--- src/rtl/dsa_pkg.sv ---
// Shared definitions for the output-image streaming path: pixel and
// dimension widths, the readout state encoding and the total-beat clamp.
package dsa_pkg;

    localparam int DIM_W = 16;
    localparam int PIX_W = 8;

    typedef logic [PIX_W-1:0] pixel_t;

    typedef enum logic [1:0] {
        IDLE  = 2'd0,
        RUN   = 2'd1,
        FLUSH = 2'd2
    } state_t;

    // Limit a pixel count to the number of words the output memory holds.
    function automatic logic [32:0] clamp_total(input logic [31:0] prod, input int unsigned aw);
        logic [32:0] lim;
        lim = 33'd1 << aw;
        return ({1'b0, prod} > lim) ? lim : {1'b0, prod};
    endfunction

endpackage

--- src/rtl/stream_fifo2.sv ---
// Two-entry FIFO whose head entry is always visible on data.
// The caller must not push while full unless it pops in the same cycle.
module stream_fifo2 #(
    parameter int W = 8
) (
    input  logic         clk_50,
    input  logic         rst,
    input  logic         push,
    input  logic         pop,
    input  logic [W-1:0] wdata,
    output logic [W-1:0] data,
    output logic [1:0]   count,
    output logic         full,
    output logic         empty
);

    logic [W-1:0] mem_reg [2];
    logic         wr_ptr_reg;
    logic         rd_ptr_reg;
    logic [1:0]   count_reg;
    logic         pop_ok;
    logic [1:0]   wr_en;

    assign pop_ok = pop && (count_reg != 2'd0);

    // One write enable per entry, selected by the write pointer.
    generate
        for (genvar gi = 0; gi < 2; gi++) begin : g_wr_en
            assign wr_en[gi] = push && (wr_ptr_reg == 1'(gi));
        end
    endgenerate

    // Storage, pointers and occupancy; push and pop may coincide at any count.
    always_ff @(posedge clk_50) begin
        if (rst) begin
            mem_reg[0] <= '0;
            mem_reg[1] <= '0;
            wr_ptr_reg <= 1'b0;
            rd_ptr_reg <= 1'b0;
            count_reg  <= 2'd0;
        end else begin
            if (wr_en[0]) mem_reg[0] <= wdata;
            if (wr_en[1]) mem_reg[1] <= wdata;
            if (push)   wr_ptr_reg <= ~wr_ptr_reg;
            if (pop_ok) rd_ptr_reg <= ~rd_ptr_reg;
            case ({push, pop_ok})
                2'b10:   count_reg <= count_reg + 2'd1;
                2'b01:   count_reg <= count_reg - 2'd1;
                default: count_reg <= count_reg;
            endcase
        end
    end

    assign data  = mem_reg[rd_ptr_reg];
    assign count = count_reg;
    assign full  = (count_reg == 2'd2);
    assign empty = (count_reg == 2'd0);

endmodule

--- src/rtl/img_out_streamer.sv ---
// Reads a finished output image from memory (one-cycle read latency) and
// streams it as a valid/ready pixel stream with m_last on the final pixel.
// Optional feature macro: STREAM_CHECKSUM_EN adds o_checksum, the 16-bit
// wrapping sum of every handshaken pixel of the current image.
module img_out_streamer
    import dsa_pkg::*;
#(
    parameter int AW = 12
) (
    input  logic             clk_50,
    input  logic             rst,
    input  logic             start,
    input  logic [DIM_W-1:0] i_out_w,
    input  logic [DIM_W-1:0] i_out_h,
    output logic             busy,
    output logic             done,
    output logic [AW-1:0]    mem_raddr,
    input  logic [PIX_W-1:0] mem_rdata,
    output logic             m_valid,
    input  logic             m_ready,
    output logic [PIX_W-1:0] m_data,
    output logic             m_last
`ifdef STREAM_CHECKSUM_EN
    ,
    output logic [15:0]      o_checksum
`endif
);

    localparam logic [AW:0] CNT_ONE = (AW+1)'(1);

    state_t      state_reg;
    logic [AW:0] total_reg;
    logic [AW:0] issue_cnt_reg;      // reads issued so far, also the address on mem_raddr
    logic        inflight_reg;       // a read was issued last cycle, data is on mem_rdata now
    logic        inflight_last_reg;  // that read was for the final address
    logic        busy_reg;
    logic        done_reg;
    logic        zero_pend_reg;      // empty image accepted, done goes out next cycle

    logic [31:0]  prod_w;
    logic [AW:0]  total_w;
    logic         start_ok;
    logic         pop_w;
    logic         push_w;
    logic         room_w;
    logic         issue_w;
    logic [PIX_W:0] fifo_head;
    logic [1:0]   fifo_count;
    logic         fifo_full;
    logic         fifo_empty;

    assign prod_w   = 32'(i_out_w) * 32'(i_out_h);
    assign total_w  = (AW+1)'(clamp_total(prod_w, AW));
    assign start_ok = start && (state_reg == IDLE) && !busy_reg;

    assign pop_w  = m_valid && m_ready;
    assign push_w = inflight_reg && (!fifo_full || pop_w);

    // Buffered plus in-flight beats, after this cycle's pop, must stay below two.
    assign room_w  = ((fifo_count + {1'b0, inflight_reg}) != 2'd2) || pop_w;
    assign issue_w = (state_reg == RUN) && (issue_cnt_reg != total_reg) && room_w;

    stream_fifo2 #(
        .W(PIX_W + 1)
    ) u_fifo (
        .clk_50 (clk_50),
        .rst    (rst),
        .push   (push_w),
        .pop    (pop_w),
        .wdata  ({inflight_last_reg, pixel_t'(mem_rdata)}),
        .data   (fifo_head),
        .count  (fifo_count),
        .full   (fifo_full),
        .empty  (fifo_empty)
    );

    // Readout control: address 0 is already on mem_raddr while idle, so the
    // first read is issued in the start cycle itself.
    always_ff @(posedge clk_50) begin
        if (rst) begin
            state_reg         <= IDLE;
            total_reg         <= '0;
            issue_cnt_reg     <= '0;
            inflight_reg      <= 1'b0;
            inflight_last_reg <= 1'b0;
            busy_reg          <= 1'b0;
            done_reg          <= 1'b0;
            zero_pend_reg     <= 1'b0;
        end else begin
            done_reg          <= 1'b0;
            inflight_reg      <= 1'b0;
            inflight_last_reg <= 1'b0;
            case (state_reg)
                IDLE: begin
                    if (zero_pend_reg) begin
                        zero_pend_reg <= 1'b0;
                        busy_reg      <= 1'b0;
                        done_reg      <= 1'b1;
                    end else if (start_ok) begin
                        total_reg <= total_w;
                        busy_reg  <= 1'b1;
                        if (total_w == '0) begin
                            zero_pend_reg <= 1'b1;
                        end else begin
                            state_reg         <= RUN;
                            issue_cnt_reg     <= CNT_ONE;
                            inflight_reg      <= 1'b1;
                            inflight_last_reg <= (total_w == CNT_ONE);
                        end
                    end
                end
                RUN: begin
                    if (issue_w) begin
                        issue_cnt_reg     <= issue_cnt_reg + CNT_ONE;
                        inflight_reg      <= 1'b1;
                        inflight_last_reg <= (issue_cnt_reg == total_reg - CNT_ONE);
                        if (issue_cnt_reg + CNT_ONE == total_reg) state_reg <= FLUSH;
                    end else if (issue_cnt_reg == total_reg) begin
                        state_reg <= FLUSH;
                    end
                end
                FLUSH: begin
                    if (pop_w && m_last) begin
                        state_reg     <= IDLE;
                        issue_cnt_reg <= '0;
                        busy_reg      <= 1'b0;
                        done_reg      <= 1'b1;
                    end
                end
                default: state_reg <= IDLE;
            endcase
        end
    end

    assign busy      = busy_reg;
    assign done      = done_reg;
    assign mem_raddr = issue_cnt_reg[AW-1:0];
    assign m_valid   = !fifo_empty;
    assign m_data    = fifo_head[PIX_W-1:0];
    assign m_last    = fifo_head[PIX_W] && !fifo_empty;

`ifdef STREAM_CHECKSUM_EN
    logic [15:0] checksum_reg;

    // Running sum of accepted pixels, restarted with each accepted start.
    always_ff @(posedge clk_50) begin
        if (rst) begin
            checksum_reg <= '0;
        end else if (start_ok) begin
            checksum_reg <= '0;
        end else if (pop_w) begin
            checksum_reg <= checksum_reg + {8'd0, m_data};
        end
    end

    assign o_checksum = checksum_reg;
`endif

endmodule
--- config.mk ---
export PLATFORM = asap7
export DESIGN_NAME = img_out_streamer
export DESIGN_NICKNAME = d
export VERILOG_FILES = /design/src/rtl/dsa_pkg.sv /design/src/rtl/stream_fifo2.sv /design/src/rtl/img_out_streamer.sv
export SDC_FILE = /design/constraint.sdc
export NUM_CORES = 1
export LEC_CHECK = 0
export ABC_AREA = 0
export BUFFER_PORTS_ARGS = -buffer_cell BUFx4_ASAP7_75t_R
export CAP_MARGIN = 0
export CORE_ASPECT_RATIO = 1.5
export CORE_MARGIN = 3
export CORE_UTILIZATION = 45
export CORNER = BC
export CTS_BUF_LIST = BUFx16f_ASAP7_75t_R
export DETAILED_ROUTE_END_ITERATION = 8
export PLACE_DENSITY = 0.65
export SKIP_CTS_REPAIR_TIMING = 1
export SYNTH_ARGS = -nofsm -noshare
export SYNTH_HDL_FRONTEND = slang
export SYNTH_HIERARCHICAL = 1
export SYNTH_MINIMUM_KEEP_SIZE = 0
export SYNTH_SLANG_ARGS = --single-unit
--- constraint.sdc ---
# times in ps, capacitances in fF
create_clock -name clk_50 -period 993 [get_ports clk_50]
set_input_delay 49.65 -clock clk_50 [delete_from_list [all_inputs] [get_ports clk_50]]
set_output_delay 49.65 -clock clk_50 [all_outputs]
set_load 2 [all_outputs]
==> flow_summary.json, run 1 <==
{
  "root_buffer": "BUFx16f",
  "rrSetupSlack_ps": 624,
  "yosys.area_share.xor_xnor_pct": 13.6,
  "synth.distinct_cells": 44,
  "fmax_mhz": 1290,
  "initial_utilization_pct": 45.9,
  "grt_pass1_vias": 12000,
  "largest_reg_flops": 18,
  "min_from": "mem_rdata[3]",
  "drt-total-wl_um": 3580,
  "fin_skew_ps": 3.13,
  "path_clk_slew_ps": 10,
  "synthAdderAreaFrac_pct": 23.5,
  "synthTopCellsByArea": "FAx1, AND2x2, DFFHQNx1",
  "synth.net_count": 1865,
  "m2_length_um": 1270,
  "critPathCaptureType": "flop",
  "cts_tree": "done",
  "place.gp.congestion": 0.560,
  "synthSimpleGateAreaFrac_pct": 28.6,
  "fin_nets": 1842,
  "wl_m3_um": 1920,
  "synth-seq-cells": 56,
  "layout-drive-gt1-share_pct": 39.1,
  "worst_hold_slack_ps": 42.8,
  "die_x_um": 22.3,
  "ant_nets": 0,
  "synth_compound_area_share_pct": 12.2,
  "grt_max_degree": 28,
  "yosysMostFrequentCell": "INVx1",
  "yosysWarnings": 33,
  "period_share_pct": 77.9,
  "postPlaceCellArea_um2": 183,
  "m4_length_um": 289,
  "cp_data_arrival_time_ps": 795,
  "finalSetupTns_ps": 0,
  "htree_levels": 2,
  "start_kind": "input pin",
  "area_growth_pct": 3.61,
  "clock_path_buffers": 2,
  "ir_worst_vdd_v": 0.00809,
  "cap_viol_max_count": 0,
  "die_area_um2": 677,
  "critPathRequiredTime_ps": 1014,
  "relSlewSlack_pct": 58.1,
  "hold_viol": 0,
  "grt_overflow": 0,
  "insertion_delay_ps": 34,
  "track_usage_pct": 6.38,
  "numCtsBuffers": 5,
  "synth_comb_area_leader": "simple AND/OR/NAND/NOR gates",
  "reg2reg_depth": 12,
  "ys_async_sr_fraction_pct": 0,
  "place_hpwl_um": 2980,
  "vias": 12000,
  "drv_slew": 0,
  "r2r-start": "issue_cnt_reg[1]",
  "boundaryPins": 68,
  "syn_area_um2": 179,
  "fin_crit_ps": 773,
  "drcViolationCount": 0,
  "powerDensity_nw_per_um2": 13200,
  "chipHeight_um": 30.4,
  "design_area_um2": 185,
  "synth_top_area_share_pct": 21.4,
  "power_leakage_nw": 139,
  "synth_common_cells": "INVx1, AND2x2, FAx1, NAND2x1, BUFx2",
  "core_um2": 389,
  "setup_viol": 0,
  "cts_sinks": 56,
  "rows": 89,
  "vias_per_cell": 6.69,
  "rsz0062_at_grt": "no",
  "first_pass_iters": 4,
  "holdPathStages": 2,
  "dr.first_iter.drc_count": 236,
  "antenna_cells": 0,
  "cp-startpoint": "i_out_w[0]",
  "wl_per_cell_um": 2.00,
  "ys_seq_area_share_pct": 9.14,
  "io_buffer_count": 67,
  "outcome": "complete, no violations",
  "critPathMaxFanout": 27,
  "grt_pass1_wl_um": 5850,
  "yosysTopAreaCell": "FAx1",
  "hold_class": "in -> reg",
  "highest_layer": "M5",
  "nFillCells": 2159,
  "synth_cells": 1634,
  "synth_ff_type": "DFFHQNx1",
  "worstSetupPathType": "in -> reg",
  "worst_pin_slew_ps": 134,
  "syn_avg_cell_area_um2": 0.109
}
==> routing by layer <==
metal / global-route usage (%) / vias to the layer above
M5: 1.37 / 0
M7: 0 / -
M2: 13.4 / 6888
M6: 0 / 0
M1: - / 4521
M3: 14.4 / 496
M4: 1.31 / 57
==> critical path: stages <==
cell and delay, ps:
BUFx4 29, AND2x2 27, XNOR2x2 21, XNOR2x2 27, FAx1 44, OR3x1 26
INVx1 13, FAx1 50, XOR2x2 34, FAx1 91, FAx1 46, INVx1 14
MAJx2 27, AO211x2 19, AO21x1 18, AO21x1 24, OA31x2 22, XOR2x2 28
NAND3x1 8, OR5x1 32, OR5x1 57, OA31x2 38, OA211x2 31, NOR2x1 7
==> placed cells by master (no fill, tap or decap), drive strengths merged, types with 2 or more instances in the layout <==
cell type and n:
OA211 29, OR4 10, INV 364, OR3 40
MAJ 29, AOI21 29, AND2 253, OA21 34
AO21 49, BUF 72, XOR2 61, AND3 36
OR2 44, OAI22 3, OAI21 8, XNOR2 90
OA22 5, DFFHQN 56, AO31 3, AO22 5
AND4 25, NOR2 32, AOI221 2, NAND2 101
AO221 5, AO211 2, AO32 3, AOI22 3
OR5 4, NAND3 7, FA 187, OA31 4
AND5 13
==> power breakdown <==
group / switching [mW] / leakage [nW] / internal (mW)
registers: 0.00588 / 9.19 / 0.0935
clock network: 0.0324 / 1.73 / 0.0470
logic: 1.10 / 128 / 1.16
==> area by class of cell <==
type                    instances  area (µm²)  area share [%]
multi-input cells            1119         139            75.2
flip-flops and latches         56        16.3            8.82
inverters                     362        15.9            8.57
repair buffers                 67        6.84            3.69
well taps                     178        5.19            2.80
clock buffers                   5        1.60           0.867
clock inverters                 2       0.146          0.0788
==> stage by stage <==
stage                     instances  power, mW  util (%)  setup WS, ps
after floorplan                1634       2.22         -           247
after global placement         1782       2.36      47.1           195
after detailed placement       1782       2.38      47.1           186
after CTS                      1789       2.46      47.5           223
after global routing           1789       2.55      47.5           202
final                          1789       2.45      47.5           220
==> final timing paths <==
check | endpoint
hold / removal | u_fifo/mem_reg[1][3]
setup / recovery | issue_cnt_reg[2]
setup reg to reg | state_reg[1]
hold reg to reg | total_reg[12]
==> kinds of logic after synthesis <==
group | Yosys count
AO/OA/AOI/OAI | 187
AND/OR/NAND/NOR | 565
flip-flops | 56
buffers and inverters | 459
XOR/XNOR | 151
adder cells (fa/ha/maj) | 216
Power figures use the tool's default switching activity.
==> run 2: changes to the inputs <==
--- a/config.mk
+++ b/config.mk
@@ -14,7 +14,7 @@
 export CORNER = BC
 export CTS_BUF_LIST = BUFx16f_ASAP7_75t_R
 export DETAILED_ROUTE_END_ITERATION = 8
-export PLACE_DENSITY = 0.65
+export PLACE_DENSITY = 0.67
 export SKIP_CTS_REPAIR_TIMING = 1
 export SYNTH_ARGS = -nofsm -noshare
 export SYNTH_HDL_FRONTEND = slang
==> constraint.sdc (replaced) <==
# times in ps, capacitances in fF
create_clock -name clk_50 -period 650 [get_ports clk_50]
set_input_delay 32.5 -clock clk_50 [delete_from_list [all_inputs] [get_ports clk_50]]
set_output_delay 32.5 -clock clk_50 [all_outputs]
set_load 2 [all_outputs]
==> flow_summary.json, run 2 (same netlist as run 1, synthesis figures left out) <==
{
  "outcome": "complete, no violations",
  "numCtsBuffers": 5,
  "worst_pin_slew_ps": 118,
  "cap_viol_max_count": 0,
  "core_um2": 389,
  "holdPathStages": 2,
  "worst_hold_slack_ps": 24.9,
  "hold_viol": 0,
  "hold_class": "in -> reg",
  "fmax_mhz": 1580,
  "root_buffer": "BUFx16f",
  "r2r-start": "issue_cnt_reg[1]",
  "fin_nets": 2034,
  "place_hpwl_um": 3130,
  "cp_data_arrival_time_ps": 654,
  "final_cell_mix": "INVx1, AND2x2, FAx1",
  "post-route-util_pct": 52.4,
  "fin_skew_ps": 2.55,
  "die_x_um": 22.3,
  "insertion_delay_ps": 34,
  "htree_levels": 2,
  "postPlaceCellArea_um2": 199,
  "period_share_pct": 97.2,
  "layout_commonest_cell": "INVx1",
  "relSlewSlack_pct": 63.0,
  "boundaryPins": 68,
  "largest_reg_flops": 18,
  "grt_overflow": 0,
  "dr.first_iter.drc_count": 231,
  "io_buffer_count": 67,
  "m2_length_um": 1180,
  "critPathCaptureType": "flop",
  "rows": 89,
  "r2r_end": "state_reg[1]",
  "nFillCells": 2092,
  "wl_per_cell_um": 1.75,
  "initial_utilization_pct": 45.9,
  "vias": 12600,
  "die_area_um2": 677,
  "path_clk_slew_ps": 11,
  "vias_per_cell": 6.36,
  "reg2reg_depth": 12,
  "cts_sinks": 56,
  "track_usage_pct": 6.17,
  "drv_slew": 0,
  "antenna_cells": 0,
  "finalSetupTns_ps": 0,
  "grt_pass1_vias": 12600,
  "critPathMaxFanout": 11,
  "grt_pass1_wl_um": 5780,
  "ant_nets": 0,
  "first_pass_iters": 4,
  "start_kind": "input pin",
  "chipHeight_um": 30.4,
  "area_growth_pct": 14.2,
  "rrSetupSlack_ps": 283,
  "place.gp.congestion": 0.557,
  "wl_m3_um": 2000,
  "grt_max_degree": 28,
  "m4_length_um": 220,
  "design_area_um2": 204,
  "cts_tree": "done",
  "critPathRequiredTime_ps": 672,
  "drcViolationCount": 0,
  "drt-total-wl_um": 3470,
  "hold_end": "u_fifo/mem_reg[0][7]",
  "worstSetupPathType": "in -> reg",
  "min_from": "mem_rdata[7]",
  "setup_viol": 0,
  "layout-drive-gt1-share_pct": 46.1,
  "clock_path_buffers": 2,
  "fin_crit_ps": 632
}
-- run 2: cell count changes in the layout (fill, tap and decap cells not counted), moves of 3 or more --
cell	before	now
BUFx3	0	179
BUFx6f	0	12
AND2x2	251	240
AND2x4	2	13
BUFx4	67	58
BUFx4f	0	8
NAND2x1	100	94
NAND2x2	1	7
INVx2	2	5
-- run 2: cell type report --
type	count	area, µm²	share of cell area (%)
inverter	362	15.9	7.78
clock buffer	5	1.60	0.786
multi-input combinational	1120	140	68.9
tap	178	5.19	2.54
clock inverter	3	0.190	0.0929
sequential	56	16.3	8.00
timing repair buffer	258	24.3	11.9
-- run 2: metrics by stage --
stage                     setup WS (ps)  cells
after CTS                         -3.59   1955
after global routing              -2.54   1982
after detailed placement          -41.8   1947
final                              18.3   1982
after global placement            -31.0   1947
after floorplan                   -34.1   1634
-- run 2: worst max-delay path: stages --
cell and delay, ps:
BUFx6f 13, BUFx6f 18, AND2x2 17, FAx1 35, INVx1 14, FAx1 29
INVx1 12, FAx1 37, INVx1 14, FAx1 32, INVx1 13, FAx1 28
INVx1 14, FAx1 37, BUFx3 17, XOR2x2 24, AND4x1 22, INVx1 6
AO21x1 18, AO21x2 22, OA31x2 20, XOR2x2 27, NAND3x1 7, OR5x1 29
OR5x1 40, OA31x2 29, OA211x2 27, NOR2x1 7
-- run 2: worst max-delay path by stage --
stage	depth (start not counted)	from	end	slack, ps
finish	28	i_out_h[2]	issue_cnt_reg[2]	18
global route	27	i_out_h[1]	issue_cnt_reg[2]	-3
CTS	25	i_out_w[8]	issue_cnt_reg[2]	-4
detailed placement	25	i_out_w[8]	issue_cnt_reg[2]	-42
global placement	27	i_out_h[2]	issue_cnt_reg[2]	-31
floorplan	24	i_out_w[0]	inflight_last_reg	-34
-- run 2: metal layers --
layer / vias up / share of wire, % / track usage [%]
M5: 0 / 2.2 / 1.13
M4: 38 / 6.3 / 1.16
M2: 7214 / 34 / 12.1
M6: 0 / 0 / 0
M3: 437 / 58 / 14.9
M7: - / 0 / 0
M1: 4910 / - / -
Power of run 2 is not shown: default switching activity piles up to over one toggle a cycle in this logic, so the estimate is an artifact.
